[config.mk]
export PLATFORM = ihp-sg13g2
export DESIGN_NAME = lsu_axi_master_flat
export DESIGN_NICKNAME = d
export VERILOG_FILES = /design/src/rtl/lsu_axi_if.sv /design/src/rtl/lsu_axi_master.sv /design/src/flat_wrapper.sv
export SDC_FILE = /design/constraint.sdc
export NUM_CORES = 1
export LEC_CHECK = 0
export BUFFER_PORTS_ARGS = -buffer_cell sg13g2_buf_1
export CORE_MARGIN = 22
export CORE_UTILIZATION = 25
export CTS_CLUSTER_DIAMETER = 60
export CTS_CLUSTER_SIZE = 5
export DETAILED_ROUTE_END_ITERATION = 16
export HOLD_SLACK_MARGIN = 0.03
export PLACE_DENSITY = 0.53
export SLEW_MARGIN = 20
export SYNTH_ARGS = -nofsm -noshare
export SYNTH_HDL_FRONTEND = slang
export SYNTH_SLANG_ARGS = --single-unit
[constraint.sdc]
create_clock -name clk -period 1.2 [get_ports clk]
set_input_delay 0.12 -clock clk [delete_from_list [all_inputs] [get_ports clk]]
set_output_delay 0.12 -clock clk [all_outputs]
set_load 0.05 [all_outputs]
[src/rtl/lsu_axi_if.sv]
// lsu_axi_if: execute-stage request/response plus AXI-lite master bus bundle
interface lsu_axi_if;
    logic        req_valid;
    logic        req_ready;
    logic        req_wen;
    logic [31:0] req_addr;
    logic [31:0] req_wdata;
    logic [1:0]  req_size;
    logic        req_sext;
    logic        rsp_valid;
    logic        rsp_ready;
    logic [31:0] rsp_rdata;
    logic        rsp_err;
    logic [31:0] araddr;
    logic        arvalid;
    logic        arready;
    logic [31:0] rdata;
    logic        rvalid;
    logic        rready;
    logic [31:0] awaddr;
    logic        awvalid;
    logic        awready;
    logic [31:0] wdata;
    logic [3:0]  wstrb;
    logic        wvalid;
    logic        wready;
    logic [1:0]  bresp;
    logic        bvalid;
    logic        bready;
    modport master (
        input  req_valid, req_wen, req_addr, req_wdata, req_size, req_sext, rsp_ready,
               arready, rdata, rvalid, awready, wready, bresp, bvalid,
        output req_ready, rsp_valid, rsp_rdata, rsp_err, araddr, arvalid, rready,
               awaddr, awvalid, wdata, wstrb, wvalid, bready
    );
    modport slave (
        output req_valid, req_wen, req_addr, req_wdata, req_size, req_sext, rsp_ready,
               arready, rdata, rvalid, awready, wready, bresp, bvalid,
        input  req_ready, rsp_valid, rsp_rdata, rsp_err, araddr, arvalid, rready,
               awaddr, awvalid, wdata, wstrb, wvalid, bready
    );
endinterface

[src/rtl/lsu_axi_master.sv]
// lsu_axi_master: single-outstanding load/store unit driving an AXI-lite master port
module lsu_axi_master #(
    parameter bit         ALIGN_CHECK = 1'b1,
    parameter logic [1:0] RESP_OK     = 2'b00
) (
    input logic        clk,
    input logic        rst,
    lsu_axi_if.master  bus
);
    typedef enum logic [2:0] {IDLE, AR, R, AW_W, B, RSP} state_t;
    state_t      state, state_nxt;
    logic [31:0] addr_q, wdata_q;
    logic [1:0]  size_q;
    logic        sext_q;
    logic        aw_done, w_done, aw_done_nxt, w_done_nxt;
    logic [31:0] rsp_rdata_q, rsp_rdata_nxt;
    logic        rsp_err_q, rsp_err_nxt;
    logic [1:0]  off;
    logic [4:0]  sh;
    logic        req_err;
    logic [31:0] shifted, ld_data;
    assign off = addr_q[1:0];
    assign sh  = {off, 3'b000};
    assign req_err = (bus.req_size == 2'b11) ||
                     (ALIGN_CHECK && ((bus.req_size == 2'b01 && bus.req_addr[0]) ||
                                      (bus.req_size == 2'b10 && bus.req_addr[1:0] != 2'b00)));
    assign shifted = bus.rdata >> sh;
    assign bus.req_ready = (state == IDLE) && !rst;
    assign bus.arvalid   = (state == AR);
    assign bus.araddr    = {addr_q[31:2], 2'b00};
    assign bus.rready    = (state == R);
    assign bus.awvalid   = (state == AW_W) && !aw_done;
    assign bus.wvalid    = (state == AW_W) && !w_done;
    assign bus.awaddr    = {addr_q[31:2], 2'b00};
    assign bus.wdata     = wdata_q << sh;
    assign bus.bready    = (state == B);
    assign bus.rsp_valid = (state == RSP);
    assign bus.rsp_rdata = rsp_rdata_q;
    assign bus.rsp_err   = rsp_err_q;
    // byte lanes touched by the access, placed at the byte offset within the word
    always_comb
        bus.wstrb = size_q == 2'b00 ? 4'b0001 << off :
                    size_q == 2'b01 ? 4'b0011 << off : 4'b1111;
    // align read lane to bit 0, then mask to access size with zero or sign fill
    always_comb
        ld_data = size_q == 2'b00 ? {{24{sext_q & shifted[7]}}, shifted[7:0]} :
                  size_q == 2'b01 ? {{16{sext_q & shifted[15]}}, shifted[15:0]} : shifted;
    // next-state and response capture; address/write channels finish independently
    always_comb begin
        state_nxt     = state;
        aw_done_nxt   = aw_done;
        w_done_nxt    = w_done;
        rsp_rdata_nxt = rsp_rdata_q;
        rsp_err_nxt   = rsp_err_q;
        case (state)
            IDLE: if (bus.req_valid) begin
                state_nxt     = req_err ? RSP : bus.req_wen ? AW_W : AR;
                rsp_err_nxt   = req_err;
                rsp_rdata_nxt = '0;
                aw_done_nxt   = 1'b0;
                w_done_nxt    = 1'b0;
            end
            AR: if (bus.arready) state_nxt = R;
            R: if (bus.rvalid) begin
                state_nxt     = RSP;
                rsp_rdata_nxt = ld_data;
                rsp_err_nxt   = 1'b0;
            end
            AW_W: begin
                aw_done_nxt = aw_done | bus.awready;
                w_done_nxt  = w_done | bus.wready;
                if (aw_done_nxt && w_done_nxt) state_nxt = B;
            end
            B: if (bus.bvalid) begin
                state_nxt     = RSP;
                rsp_err_nxt   = bus.bresp != RESP_OK;
                rsp_rdata_nxt = '0;
            end
            RSP: if (bus.rsp_ready) state_nxt = IDLE;
            default: state_nxt = IDLE;
        endcase
    end
    // control state; reset abandons any in-flight transaction
    always_ff @(posedge clk) begin
        if (rst) begin
            state       <= IDLE;
            aw_done     <= 1'b0;
            w_done      <= 1'b0;
            rsp_rdata_q <= '0;
            rsp_err_q   <= 1'b0;
        end else begin
            state       <= state_nxt;
            aw_done     <= aw_done_nxt;
            w_done      <= w_done_nxt;
            rsp_rdata_q <= rsp_rdata_nxt;
            rsp_err_q   <= rsp_err_nxt;
        end
    end
    // request fields held for the whole transaction so bus payloads stay stable
    always_ff @(posedge clk) begin
        if (bus.req_valid && bus.req_ready) begin
            addr_q  <= bus.req_addr;
            wdata_q <= bus.req_wdata;
            size_q  <= bus.req_size;
            sext_q  <= bus.req_sext;
        end
    end
endmodule
[src/flat_wrapper.sv]
// flat-port wrapper written by rule: the top's interface ports become plain ports
module lsu_axi_master_flat 
#(
    parameter bit         ALIGN_CHECK = 1'b1,
    parameter logic [1:0] RESP_OK     = 2'b00
)
  (clk, rst, bus_req_valid, bus_req_wen, bus_req_addr, bus_req_wdata, bus_req_size, bus_req_sext, bus_rsp_ready, bus_arready, bus_rdata, bus_rvalid, bus_awready, bus_wready, bus_bresp, bus_bvalid, bus_req_ready, bus_rsp_valid, bus_rsp_rdata, bus_rsp_err, bus_araddr, bus_arvalid, bus_rready, bus_awaddr, bus_awvalid, bus_wdata, bus_wstrb, bus_wvalid, bus_bready);
  lsu_axi_if bus_i ();
  input logic clk;
  input logic rst;
  input wire logic [$bits(bus_i.req_valid)-1:0] bus_req_valid;
  input wire logic [$bits(bus_i.req_wen)-1:0] bus_req_wen;
  input wire logic [$bits(bus_i.req_addr)-1:0] bus_req_addr;
  input wire logic [$bits(bus_i.req_wdata)-1:0] bus_req_wdata;
  input wire logic [$bits(bus_i.req_size)-1:0] bus_req_size;
  input wire logic [$bits(bus_i.req_sext)-1:0] bus_req_sext;
  input wire logic [$bits(bus_i.rsp_ready)-1:0] bus_rsp_ready;
  input wire logic [$bits(bus_i.arready)-1:0] bus_arready;
  input wire logic [$bits(bus_i.rdata)-1:0] bus_rdata;
  input wire logic [$bits(bus_i.rvalid)-1:0] bus_rvalid;
  input wire logic [$bits(bus_i.awready)-1:0] bus_awready;
  input wire logic [$bits(bus_i.wready)-1:0] bus_wready;
  input wire logic [$bits(bus_i.bresp)-1:0] bus_bresp;
  input wire logic [$bits(bus_i.bvalid)-1:0] bus_bvalid;
  output wire logic [$bits(bus_i.req_ready)-1:0] bus_req_ready;
  output wire logic [$bits(bus_i.rsp_valid)-1:0] bus_rsp_valid;
  output wire logic [$bits(bus_i.rsp_rdata)-1:0] bus_rsp_rdata;
  output wire logic [$bits(bus_i.rsp_err)-1:0] bus_rsp_err;
  output wire logic [$bits(bus_i.araddr)-1:0] bus_araddr;
  output wire logic [$bits(bus_i.arvalid)-1:0] bus_arvalid;
  output wire logic [$bits(bus_i.rready)-1:0] bus_rready;
  output wire logic [$bits(bus_i.awaddr)-1:0] bus_awaddr;
  output wire logic [$bits(bus_i.awvalid)-1:0] bus_awvalid;
  output wire logic [$bits(bus_i.wdata)-1:0] bus_wdata;
  output wire logic [$bits(bus_i.wstrb)-1:0] bus_wstrb;
  output wire logic [$bits(bus_i.wvalid)-1:0] bus_wvalid;
  output wire logic [$bits(bus_i.bready)-1:0] bus_bready;
  assign bus_i.req_valid = bus_req_valid;
  assign bus_i.req_wen = bus_req_wen;
  assign bus_i.req_addr = bus_req_addr;
  assign bus_i.req_wdata = bus_req_wdata;
  assign bus_i.req_size = bus_req_size;
  assign bus_i.req_sext = bus_req_sext;
  assign bus_i.rsp_ready = bus_rsp_ready;
  assign bus_i.arready = bus_arready;
  assign bus_i.rdata = bus_rdata;
  assign bus_i.rvalid = bus_rvalid;
  assign bus_i.awready = bus_awready;
  assign bus_i.wready = bus_wready;
  assign bus_i.bresp = bus_bresp;
  assign bus_i.bvalid = bus_bvalid;
  assign bus_req_ready = bus_i.req_ready;
  assign bus_rsp_valid = bus_i.rsp_valid;
  assign bus_rsp_rdata = bus_i.rsp_rdata;
  assign bus_rsp_err = bus_i.rsp_err;
  assign bus_araddr = bus_i.araddr;
  assign bus_arvalid = bus_i.arvalid;
  assign bus_rready = bus_i.rready;
  assign bus_awaddr = bus_i.awaddr;
  assign bus_awvalid = bus_i.awvalid;
  assign bus_wdata = bus_i.wdata;
  assign bus_wstrb = bus_i.wstrb;
  assign bus_wvalid = bus_i.wvalid;
  assign bus_bready = bus_i.bready;
  lsu_axi_master #(.ALIGN_CHECK(ALIGN_CHECK), .RESP_OK(RESP_OK)) u_core (.clk(clk), .rst(rst), .bus(bus_i));
endmodule
# Yosys cells after proc, flatten, opt, wreduce, memory -nomap -nowiden
# Cells that the tools add are included.
[totals] input_bits=111 elab_cells=77 register_bits=105 output_inout_bits=140
[op_classes] mux=24 shifts=4 n_eq_ne=15 bitwise=4 n_reduce_logical=21
[ops] cell="$mux 32" n=5
[ops] cell="$pmux 32 s3" n=1
[ops] cell="$shl 32x5->32" n=1
[ops] cell="$shr 32x5->32" n=1
[ops] cell="$mux 3" n=7
[ops] cell="$pmux 3 s6" n=1
[ops] cell="$ne 2x2->1 const B" n=6
[ops] cell="$mux 4" n=2
[ops] cell="$logic_and 1x1->1" n=7
[ops] cell="$eq 3x2->1 const B" n=2
[ops] cell="$eq 3x3->1 const B" n=2
[ops] cell="$reduce_and 6->1" n=1
[ops] cell="$reduce_bool 2->1" n=3
[ops] cell="$eq 2x1->1 const B" n=2
[ops] cell="$eq 2x2->1 const B" n=2
[ops] cell="$mux 1" n=4
[ops] cell="$pmux 1 s2" n=2
[ops] cell="$reduce_and 4->1" n=1
[ops] cell="$shl 1x2->4 const A" n=1
[ops] cell="$shl 2x2->4 const A" n=1
[ops] cell="$eq 3x1->1 const B" n=1
[ops] cell="$logic_not 1->1" n=3
[ops] cell="$logic_not 3->1" n=1
[ops] cell="$pmux 1 s3" n=1
[ops] cell="other kinds (7)" n=10

# Logic depth before layout (Yosys ltp)
# Gate-level depths: netlist (run 1).
[depth] ltp_word=7 depth_mapped=9 depth_no_buf=5

# Worst setup path after synthesis (run 1)
# OpenSTA, ideal clock, no wires.
[synth_path] path_type="reg2reg" from="reg u_core.state[2]" to="reg u_core.wdata_q[10]" setup_slack_ns=-0.094 n_path_buf=4 stages_incl_launch_ff=10 arrival_ns=1.176 setup_ns=0.118 synth_period_minus_slack_ns=1.294 t_required_ns=1.082 path_cell_list="dfrbpq_1 buf_8 nor2_2 inv_2 nor3_2 nand2_1 buf_2 buf_8 buf_8 mux2_1"
[synth_between] elab_chain_cells=3
[synth_lines] element="start, declared" line="lsu_axi_master.sv:11" text="state_t state, state_nxt;"
[synth_lines] element="start signal, assigned" line="lsu_axi_master.sv:92" text="state <= state_nxt;"
[synth_lines] element="$logic_not 3->1" line="lsu_axi_master.sv:28" text="assign bus.req_ready = (state == IDLE) && !rst;"
[synth_lines] element="$logic_and 1x1->1" line="lsu_axi_master.sv:28"
[synth_lines] element="net bus_req_ready" line="flat_wrapper.sv:25" text="output wire logic [$bits(bus_i.req_ready)-1:0] bus_req_ready;"
[synth_lines] element="$logic_and 1x1->1" line="lsu_axi_master.sv:101" text="if (bus.req_valid && bus.req_ready) begin"
[synth_lines] element="end signal, assigned" line="lsu_axi_master.sv:103" text="wdata_q <= bus.req_wdata;"
[synth_lines] element="end, declared" line="lsu_axi_master.sv:12" text="logic [31:0] addr_q, wdata_q;"
# The timed path passes the listed nets, and every way through them passes these cells.
# A chain may end at the register's enable or synchronous reset.

# Worst setup path in the final report (run 1)
[layout_path] from="reg u_core.addr_q[0]" to="out bus_wdata[22]"
[layout_between] elab_chain_cells=1
[layout_lines] element="start, declared" line="lsu_axi_master.sv:12"
[layout_lines] element="start signal, assigned" line="lsu_axi_master.sv:102" text="addr_q <= bus.req_addr;"
[layout_lines] element="$shl 32x5->32" line="lsu_axi_master.sv:35" text="assign bus.wdata = wdata_q << sh;"
[layout_lines] element="end, declared" line="flat_wrapper.sv:34" text="output wire logic [$bits(bus_i.wdata)-1:0] bus_wdata;"
# Every way passes these cells.

==> run_results.csv, run 1 <==
group,metric,value,unit
timing,slew_headroom,89.5,%
synthesis,yosys.cell_types.count,34,
timing,rsz0062_at_grt,"true",
drt,route.metal4.wl,283,microns
drt,routed_wl,30.2,mm
drt,vias,5179,
global_route,grt-ovfl-total,0,
worst_hold_path,hp-class,"input port to flop",
synthesis,synth.area.top_cells,"dfrbpq_1 (49%), mux2_1 (17%), buf_1 (5.6%), nand2_1 (4.1%), o21ai_1 (3.5%)",
global_route,grt_max_degree,17,
timing,tns,-0.945,ns
setup_path,cp_slowest_cell,"dfrbpq_2",
final_layout,seqCellArea,5150,sq um
clock_network,htreeDepth,4,
setup_path,crit_fanout,7,
setup_path,crit_path_end_kind,"output port",
global_route,grtUsageTotal,6.38,%
timing,skew,0.0174,ns
final_layout,nets,1131,
final_layout,fillCellCount,2538,
clock_network,clock-root-buffer,"buf_8",
final_layout,n_antenna_cell,0,
timing,tightest_slew,0.263,ns
placement,dp_slack,0.00537,ns
placement,gp_congestion,0.593,
drt,maxUsedRoutingLayer,"Metal5",
placement,portBuffers,246,
timing,slew_viol_final,0,
global_route,grt_first_pass_wirelength,43.1,mm
die,die_h,248,microns
synthesis,syn_area,10400,sq um
worst_hold_path,hp-start,"bus_req_addr[1]",
synthesis,synth_top_area_share,49.3,%
synthesis,syn_inst,579,
timing,fmax,788,MHz
clock_network,clk_pin_slew,0.03,ns
final_layout,drive_gt1_share,18.0,%
setup_path,timing.rr.start,"u_core.addr_q[0]",
timing,fin_crit,1.27,ns
timing,final.period_utilization,106,%
job,maxCapViolCount,0,
final_layout,layout_common_cells,"buf_1 (249), tiehi (105), dfrbpq_1 (101)",
die,fp.coreArea,40900,sq um
setup_path,crit_type,"flop to output port",
final_layout,syn_to_final_growth,56.7,%
power_and_ir_drop,irDropWorstVdd,20.3,mV
clock_network,cts_made_buffers,17,
setup_path,startpoint,"u_core.addr_q[0]",
timing,setup_viol,30,
synthesis,synth_top_area_cell,"dfrbpq_1",
outcome,outcome,"complete, but fails checks",
drt,drt-initial-drc-count,240,
setup_path,required,1.08,ns
clock_network,clock_latency,0.31,ns
outcome,violations,"fanout limit, setup timing",
drt,viasPerCell,5.05,
synthesis,ys_ff_latch,105,
power_and_ir_drop,power.leakage,1670,nW
die,start_util,25.5,%
synthesis,synth-seq-area-share,49.3,%
power_and_ir_drop,p_total,21.5,mW
drt,routedWlPerCell,29.5,microns
die,die_w,248,microns
clock_network,cts_tree,"done",
die,taps,0,
timing,hold_viol,0,
drt,metal2_length,16.3,mm
synthesis,yosys_warnings,1,
timing,drv_fanout,1,
die,dieArea,61600,sq um
die,boundaryPins,251,
clock_network,cts.path.max_buffers,2,
setup_path,cp-start-kind,"flop",
setup_path,worstPathArrival,1.15,ns
clock_network,cts.sinks,105,
final_layout,multi_input_area,4400,sq um
drt,drtAntennaViolNets,0,
die,fp-row-count,53,
global_route,grt_pass1_vias,5609,
drt,metal3_length,13.6,mm
final_layout,final_core_util,40.0,%
setup_path,cpMostUsedCell,"buf_16",
timing,holdWs,0.0789,ns
setup_path,path_cells,"buf_8 > buf_16 > buf_16 > buf_16 > o21ai_1 > buf_8",
drt,drcViolationCount,0,
drt,dr.pass1.iters,4,
timing,fin_ws,-0.0693,ns
setup_path,slowest_delay,0.21,ns
power_and_ir_drop,powerDensity,1310,nW/um^2
global_route,antenna_found_initial,0,
synthesis,syn_area_per_cell,18.0,sq um
final_layout,final_common_cell,"buf_1",
placement,dp_hpwl,24.0,mm
## metrics by stage
| step | cells | area (sq um) |
|---|---|---|
| 4_1_cts | 1001 | 15400 |
| 3_5_place_dp | 900 | 13200 |
| 3_3_place_gp | 900 | 13200 |
| 5_1_grt | 1025 | 16300 |
| 6_report | 1025 | 16300 |
| 2_1_floorplan | 686 | 11200 |
## path summary, 6_finish.rpt
path | end | slack [ns] | cells after the start
setup / recovery | bus_wdata[22] | -0.07 | 6
hold / removal | u_core.addr_q[1] | 0.08 | 2
setup reg to reg | u_core.bus.rsp_rdata[28] | -0.03 | 9
hold reg to reg | u_core.bus.rsp_err | 0.29 | 2
## worst max-delay path, delay by kind of cell, from the launching register on
kind                   cells  cell delay [ns]
AOI/OAI and AO/OA          1             0.17
DFF                        1             0.21
buffers and inverters      5             0.46
## flip-flops by register name, summed over array words and instances, names as in the netlist
name	flops
u_core.addr_q	32
u_core.bus.rsp_rdata	32
u_core.wdata_q	32
u_core.state	3
u_core.size_q	2
u_core.aw_done	1
u_core.bus.rsp_err	1
u_core.sext_q	1
u_core.w_done	1
## routing by layer
| layer | vias to the layer above | track usage [%] |
|---|---|---|
| Metal1 | 2796 | - |
| Metal3 | 37 | 10.7 |
| Metal4 | 3 | 0.121 |
| Metal5 | - | 0 |
| Metal2 | 2343 | 15.2 |
## cell type report
cell class              count  area share [%]
tie cells                 109            4.84
clock inverters             7           0.233
flip-flops and latches    105            31.5
inverters                   7           0.333
repair buffers            421            31.5
multi-input cells         359            26.9
clock buffers              17            4.58
## cells by family after synthesis
group           synth area share (%)
compound gates                  10.7
other cells                    0.139
mux                             17.6
buf+inv                         10.0
simple gates                    12.2
flops                           49.3
## cells in the mapped netlist (all sizes together)
cell type / count
a21o: 6
a21oi: 32
a221oi: 9
a22oi: 23
and2: 27
and3: 1
and4: 2
buf: 106
dfrbpq: 105
inv: 7
mux2: 97
mux4: 2
nand2: 69
nand2b: 5
nand3: 4
nand3b: 1
nor2: 24
nor2b: 7
nor3: 4
o21ai: 40
or2: 5
or4: 1
tiehi: 1
tielo: 1
## where the power goes
part / switching (mW) / total (mW) / internal (mW)
Combinational: 6.18 / 11.3 / 5.11
Sequential: 0.695 / 7.08 / 6.38
Clock: 1.08 / 3.10 / 2.02
Total: 7.96 / 21.5 / 13.5
## timing repair
item                                   in CTS  in global routing
endpoints found under the hold margin      68                  1
gates cloned                                0                  0
setup endpoints to repair                  42                103
setup buffers                              10                 25
gates resized for setup                    56                102
hold buffers                               67                  1
pin swaps                                   7                 32
Power figures use the tool's default switching activity.
==> run 2: changes to the inputs <==
--- a/config.mk
+++ b/config.mk
@@ -6,8 +6,10 @@
 export NUM_CORES = 1
 export LEC_CHECK = 0
 export BUFFER_PORTS_ARGS = -buffer_cell sg13g2_buf_1
+export CAP_MARGIN = 15
 export CORE_MARGIN = 22
 export CORE_UTILIZATION = 25
+export CTS_BUF_LIST = sg13g2_buf_8
 export CTS_CLUSTER_DIAMETER = 60
 export CTS_CLUSTER_SIZE = 5
 export DETAILED_ROUTE_END_ITERATION = 16
==> run_results.csv, run 2 (synthesis gave the netlist of run 1 again) <==
group,metric,value,unit
timing,skew,0.00635,ns
placement,dp_slack,0.00537,ns
setup_path,cp_slowest_cell,"dfrbpq_2",
drt,vias,4869,
clock_network,cts_tree,"done",
power_and_ir_drop,irDropWorstVdd,23.6,mV
drt,metal3_length,13.6,mm
power_and_ir_drop,powerDensity,1350,nW/um^2
placement,portBuffers,246,
global_route,grt_pass1_vias,5255,
drt,drtAntennaViolNets,0,
setup_path,cp-start-kind,"flop",
setup_path,worstPathArrival,1.31,ns
final_layout,final_common_cell,"buf_1",
final_layout,final_cells,948,
drt,routedWlPerCell,30.4,microns
global_route,antenna_found_initial,0,
timing,slew_viol_final,0,
global_route,grt_max_degree,17,
outcome,violations,"fanout limit, setup timing",
placement,dp_hpwl,24.0,mm
final_layout,syn_to_final_growth,38.8,%
setup_path,crit_path_end_kind,"flop",
timing,slew_headroom,89.1,%
clock_network,cts.path.max_buffers,2,
placement,gp_congestion,0.593,
drt,metal2_length,14.9,mm
clock_network,clk_pin_slew,0.04,ns
setup_path,required,1.30,ns
clock_network,cts.sinks,105,
placement,place_area,13200,sq um
clock_network,clock-root-buffer,"buf_8",
final_layout,n_antenna_cell,0,
timing,setup_viol,2,
die,fp-row-count,53,
setup_path,slowest_delay,0.23,ns
clock_network,htreeDepth,4,
drt,routed_wl,28.8,mm
drt,viasPerCell,5.14,
timing,rsz0062_at_grt,"true",
final_layout,layout_common_cells,"buf_1 (252), tiehi (105), dfrbpq_1 (100)",
drt,drcViolationCount,0,
drt,dr.pass1.iters,4,
die,taps,0,
outcome,outcome,"complete, but fails checks",
timing,fin_crit,1.20,ns
die,die_w,248,microns
final_layout,nets,1054,
setup_path,path_cells,"buf_8 > mux4_1 > a21o_1 > nand3_1 > buf_1 > buf_4 > o21ai_1",
clock_network,cts-hold-fix-buffers,0,
clock_network,cts_made_buffers,17,
global_route,grt_first_pass_wirelength,40.7,mm
global_route,grt-ovfl-total,0,
timing,fmax,831,MHz
worst_hold_path,hp-class,"input port to flop",
final_layout,final_core_util,35.4,%
setup_path,crit_fanout,7,
drt,drt-initial-drc-count,155,
setup_path,reg2reg_depth,7,
job,maxCapViolCount,0,
drt,route.metal4.wl,291,microns
timing,tightest_slew,0.273,ns
die,start_util,25.5,%
die,die_h,248,microns
worst_hold_path,hold_depth,2,
timing,drv_fanout,1,
timing,hold_viol,0,
setup_path,crit_type,"flop to flop",
die,dieArea,61600,sq um
placement,place_inst,900,
setup_path,r2r_setup_slack,-0.003,ns
die,fp.coreArea,40900,sq um
timing,fin_ws,-0.00340,ns
die,boundaryPins,251,
timing,final.period_utilization,100,%
final_layout,fin_area,14500,sq um
global_route,grtUsageTotal,6.09,%
clock_network,clock_latency,0.24,ns
power_and_ir_drop,power.leakage,1740,nW
timing,tns,-0.00437,ns
final_layout,drive_gt1_share,16.7,%
==> run 2: cell types whose count changed in the layout (fill, tap and decap cells not counted), sizes merged <==
cell | before | now
dlygate4sd3 | 68 | 0
buf | 370 | 361
==> run 2: worst paths after layout <==
path / endpoint / from
min: u_core.wdata_q[2] / bus_req_wdata[2]
min reg2reg: u_core.bus.rsp_rdata[12] / u_core.bus.rsp_rdata[12]
max reg2reg: u_core.bus.rsp_rdata[14] / u_core.addr_q[0]
max: u_core.bus.rsp_rdata[14] / u_core.addr_q[0]
==> run 2: metal layers <==
| layer | track usage [%] | vias to the layer above | part of all wire, % |
|---|---|---|---|
| Metal1 | - | 2640 | - |
| Metal2 | 14.2 | 2173 | 52 |
| Metal3 | 10.6 | 56 | 47 |
| Metal4 | 0 | 0 | 1.0 |
| Metal5 | 0 | - | 0 |
==> run 2: repair_timing <==
action,in CTS,in global routing
setup endpoints to repair,49,131
setup buffers,7,19
gates resized for setup,51,60
pin swaps,9,16
==> run 2: critical path, delay by kind of cell, from the launching register on <==
family	cells	cell delay (ns)
multiplexers	1	0.22
buffers and inverters	3	0.30
flip-flops	1	0.23
AO/OA/AOI/OAI	2	0.20
AND/OR/NAND/NOR	1	0.12
==> run 2: layout make-up <==
cell class	instances	area (sq um)
fill	2696	26400
sequential	105	5150
multi-input combinational	359	4340
timing repair buffer	344	3700
tie	109	791
clock buffer	17	401
inverter	7	58.1
clock inverter	7	38.1
==> run 2: report_power, final <==
group          switching [mW]  internal (mW)
Sequential              0.673           6.38
Combinational            5.98           4.53
Clock                   0.925           1.05
==> run 2: per-stage QoR <==
| step | total power, mW | hold WS, ns |
|---|---|---|
| floorplan | 13.4 | 0.248 |
| global placement | 16.6 | 0.271 |
| finish | 19.5 | 0.0670 |
| global route | 20.4 | 0.0320 |
| CTS | 19.2 | 0.0384 |
| detailed placement | 16.7 | 0.277 |
==> run 3: changes to the inputs <==
--- a/config.mk
+++ b/config.mk
@@ -5,6 +5,7 @@
 export SDC_FILE = /design/constraint.sdc
 export NUM_CORES = 1
 export LEC_CHECK = 0
+export ABC_AREA = 1
 export BUFFER_PORTS_ARGS = -buffer_cell sg13g2_buf_1
 export CAP_MARGIN = 15
 export CORE_MARGIN = 22
==> run_results.csv, run 3 <==
group,metric,value,unit
outcome,outcome,"complete, but fails checks",
outcome,violations,"fanout limit, setup timing",
die,boundaryPins,251,
clock_network,cts_tree,"done",
global_route,grt_max_degree,17,
clock_network,clock_latency,0.24,ns
setup_path,crit_path_end_kind,"output port",
global_route,grt-ovfl-total,0,
synthesis,synth.area.top_cells,"dfrbpq_1 (47%), mux2_1 (11%), nand2_1 (7.3%), buf_1 (4.8%), nand2_2 (3.3%)",
clock_network,cts_made_buffers,17,
synthesis,synth.top_cells.by_count,"nand2_1 (109), dfrbpq_1 (105), buf_1 (72), mux2_1 (65)",
timing,final.period_utilization,106,%
drt,drtAntennaViolNets,0,
synthesis,synth_top_area_cell,"dfrbpq_1",
setup_path,r2r_setup_slack,0.01,ns
synthesis,yosysMostFrequentCell,"nand2_1",
die,fp-row-count,54,
synthesis,yosys.cell_types.count,32,
die,die_h,253,microns
clock_network,clock-root-buffer,"buf_8",
placement,dp_hpwl,25.4,mm
global_route,grt_pass1_vias,5634,
die,dieArea,63800,sq um
drt,viasPerCell,4.97,
drt,route.metal4.wl,648,microns
synthesis,syn_area,10900,sq um
drt,routedWlPerCell,29.0,microns
setup_path,crit_type,"flop to output port",
drt,metal3_length,14.0,mm
synthesis,yosys_warnings,1,
setup_path,worstPathArrival,1.16,ns
timing,fmax,783,MHz
drt,vias,5134,
synthesis,synth-seq-area-share,47.3,%
timing,drv_fanout,1,
timing,hold_viol,0,
global_route,antenna_found_initial,0,
timing,slew_headroom,89.4,%
synthesis,synthFlopType,"dfrbpq_1",
timing,slew_viol_final,0,
final_layout,syn_to_final_growth,38.2,%
synthesis,synth_top_area_share,47.3,%
setup_path,required,1.08,ns
timing,fin_ws,-0.0766,ns
drt,metal2_length,15.4,mm
die,start_util,25.6,%
setup_path,cp-start-kind,"flop",
final_layout,layout_common_cells,"buf_1 (258), tiehi (105), dfrbpq_1 (101)",
clock_network,clk_pin_slew,0.04,ns
global_route,grtUsageTotal,6.19,%
clock_network,htreeDepth,4,
die,fp.coreArea,42500,sq um
final_layout,nets,1140,
final_layout,final_core_util,35.3,%
setup_path,crit_fanout,6,
power_and_ir_drop,power.leakage,1810,nW
clock_network,cts.path.max_buffers,2,
placement,portBuffers,246,
timing,skew,0.00481,ns
power_and_ir_drop,irDropWorstVdd,30.9,mV
die,taps,0,
final_layout,final_common_cell,"buf_1",
timing,holdWs,0.0691,ns
die,die_w,253,microns
placement,place_area,13600,sq um
job,maxCapViolCount,0,
timing,setup_viol,13,
global_route,grt_first_pass_wirelength,43.2,mm
timing,rsz0062_at_grt,"true",
timing,fin_crit,1.28,ns
power_and_ir_drop,powerDensity,1350,nW/um^2
synthesis,syn_inst,652,
clock_network,cts.sinks,105,
final_layout,n_antenna_cell,0,
final_layout,fin_area,15000,sq um
drt,routed_wl,30.0,mm
drt,dr.pass1.iters,4,
synthesis,ys_ff_latch,105,
placement,gp_congestion,0.586,
drt,drt-initial-drc-count,215,
worst_hold_path,hp-class,"input port to flop",
final_layout,drive_gt1_share,22.0,%
timing,tightest_slew,0.265,ns
final_layout,fillCellCount,2795,
drt,drcViolationCount,0,
synthesis,syn_area_per_cell,16.7,sq um
[run 3: cell count changes after synthesis, moves of 6 or more]
| cell | before | now |
|---|---|---|
| a21o_1 | 6 | 0 |
| a21oi_1 | 31 | 25 |
| nor2b_1 | 5 | 12 |
| mux2_1 | 97 | 65 |
| and2_1 | 27 | 2 |
| nand3_1 | 4 | 33 |
| a21oi_2 | 1 | 23 |
| o21ai_1 | 40 | 33 |
| nand2_1 | 59 | 109 |
| a22oi_1 | 23 | 17 |
| buf_1 | 80 | 72 |
| nand2b_1 | 5 | 12 |
| inv_1 | 6 | 24 |
| nand2_2 | 10 | 33 |
[run 3: path summary, 6_finish.rpt]
| path | startpoint | end | depth (start not counted) |
|---|---|---|---|
| setup / recovery | u_core.addr_q[0] | bus_wdata[12] | 7 |
| hold / removal | bus_req_addr[21] | u_core.addr_q[21] | 2 |
| setup reg to reg | u_core.addr_q[0] | u_core.bus.rsp_rdata[9] | 10 |
| hold reg to reg | u_core.bus.rsp_rdata[24] | u_core.bus.rsp_rdata[24] | 2 |
[run 3: area by class of cell]
cell class	instances	area (sq um)	share of cell area (%)
Timing Repair Buffer	355	3910	26.0
Inverter	31	227	1.51
Sequential cell	105	5150	34.3
Multi-Input combinational cell	410	4510	30.0
Clock inverter	7	38.1	0.254
Tie cell	109	791	5.27
Clock buffer	17	401	2.67
[run 3: kinds of logic after synthesis]
group           Yosys count  synth area share, %
simple gates            242                 18.9
buf+inv                 135                 12.5
flops                   105                 47.3
compound gates          103                 10.3
mux                      65                 10.9
other cells               2                0.134
[run 3: power breakdown]
part           switching (mW)  internal [mW]
clock                   0.909           1.05
combinational            6.66           4.59
sequential              0.700           6.42
[run 3: timing repair]
action                     CTS  global route
resized for setup           37            84
pin swaps                   13            37
hold endpoints to repair     0             2
hold buffers                 0             2
setup endpoints to repair  113           107
setup buffers               18            18
[run 3: routing by layer]
layer | GRT usage (%) | share of wire (%)
Metal2 | 14.5 | 51
Metal3 | 10.6 | 47
Metal4 | 0 | 2.2
Metal5 | 0 | 0
[run 3: metrics by stage]
stage / setup TNS, ns / setup WS (ns) / total power, mW / std cells
6_report: -0.283 / -0.0766 / 20.3 / 1034
5_1_grt: -3.97 / -0.135 / 21.4 / 1034
4_1_cts: -0.205 / -0.0549 / 19.8 / 1017
3_5_place_dp: -1.24 / -0.0672 / 17.4 / 975
3_3_place_gp: -1.23 / -0.0554 / 17.4 / 975
2_1_floorplan: -2.93 / -0.126 / 14.1 / 759
[run 3: critical path: stages, from the launching register on]
cell and delay [ns]:
dfrbpq_2 0.24, inv_4 0.05, buf_8 0.08, buf_16 0.07
o21ai_1 0.20, buf_1 0.14, nor2_2 0.04, buf_8 0.10
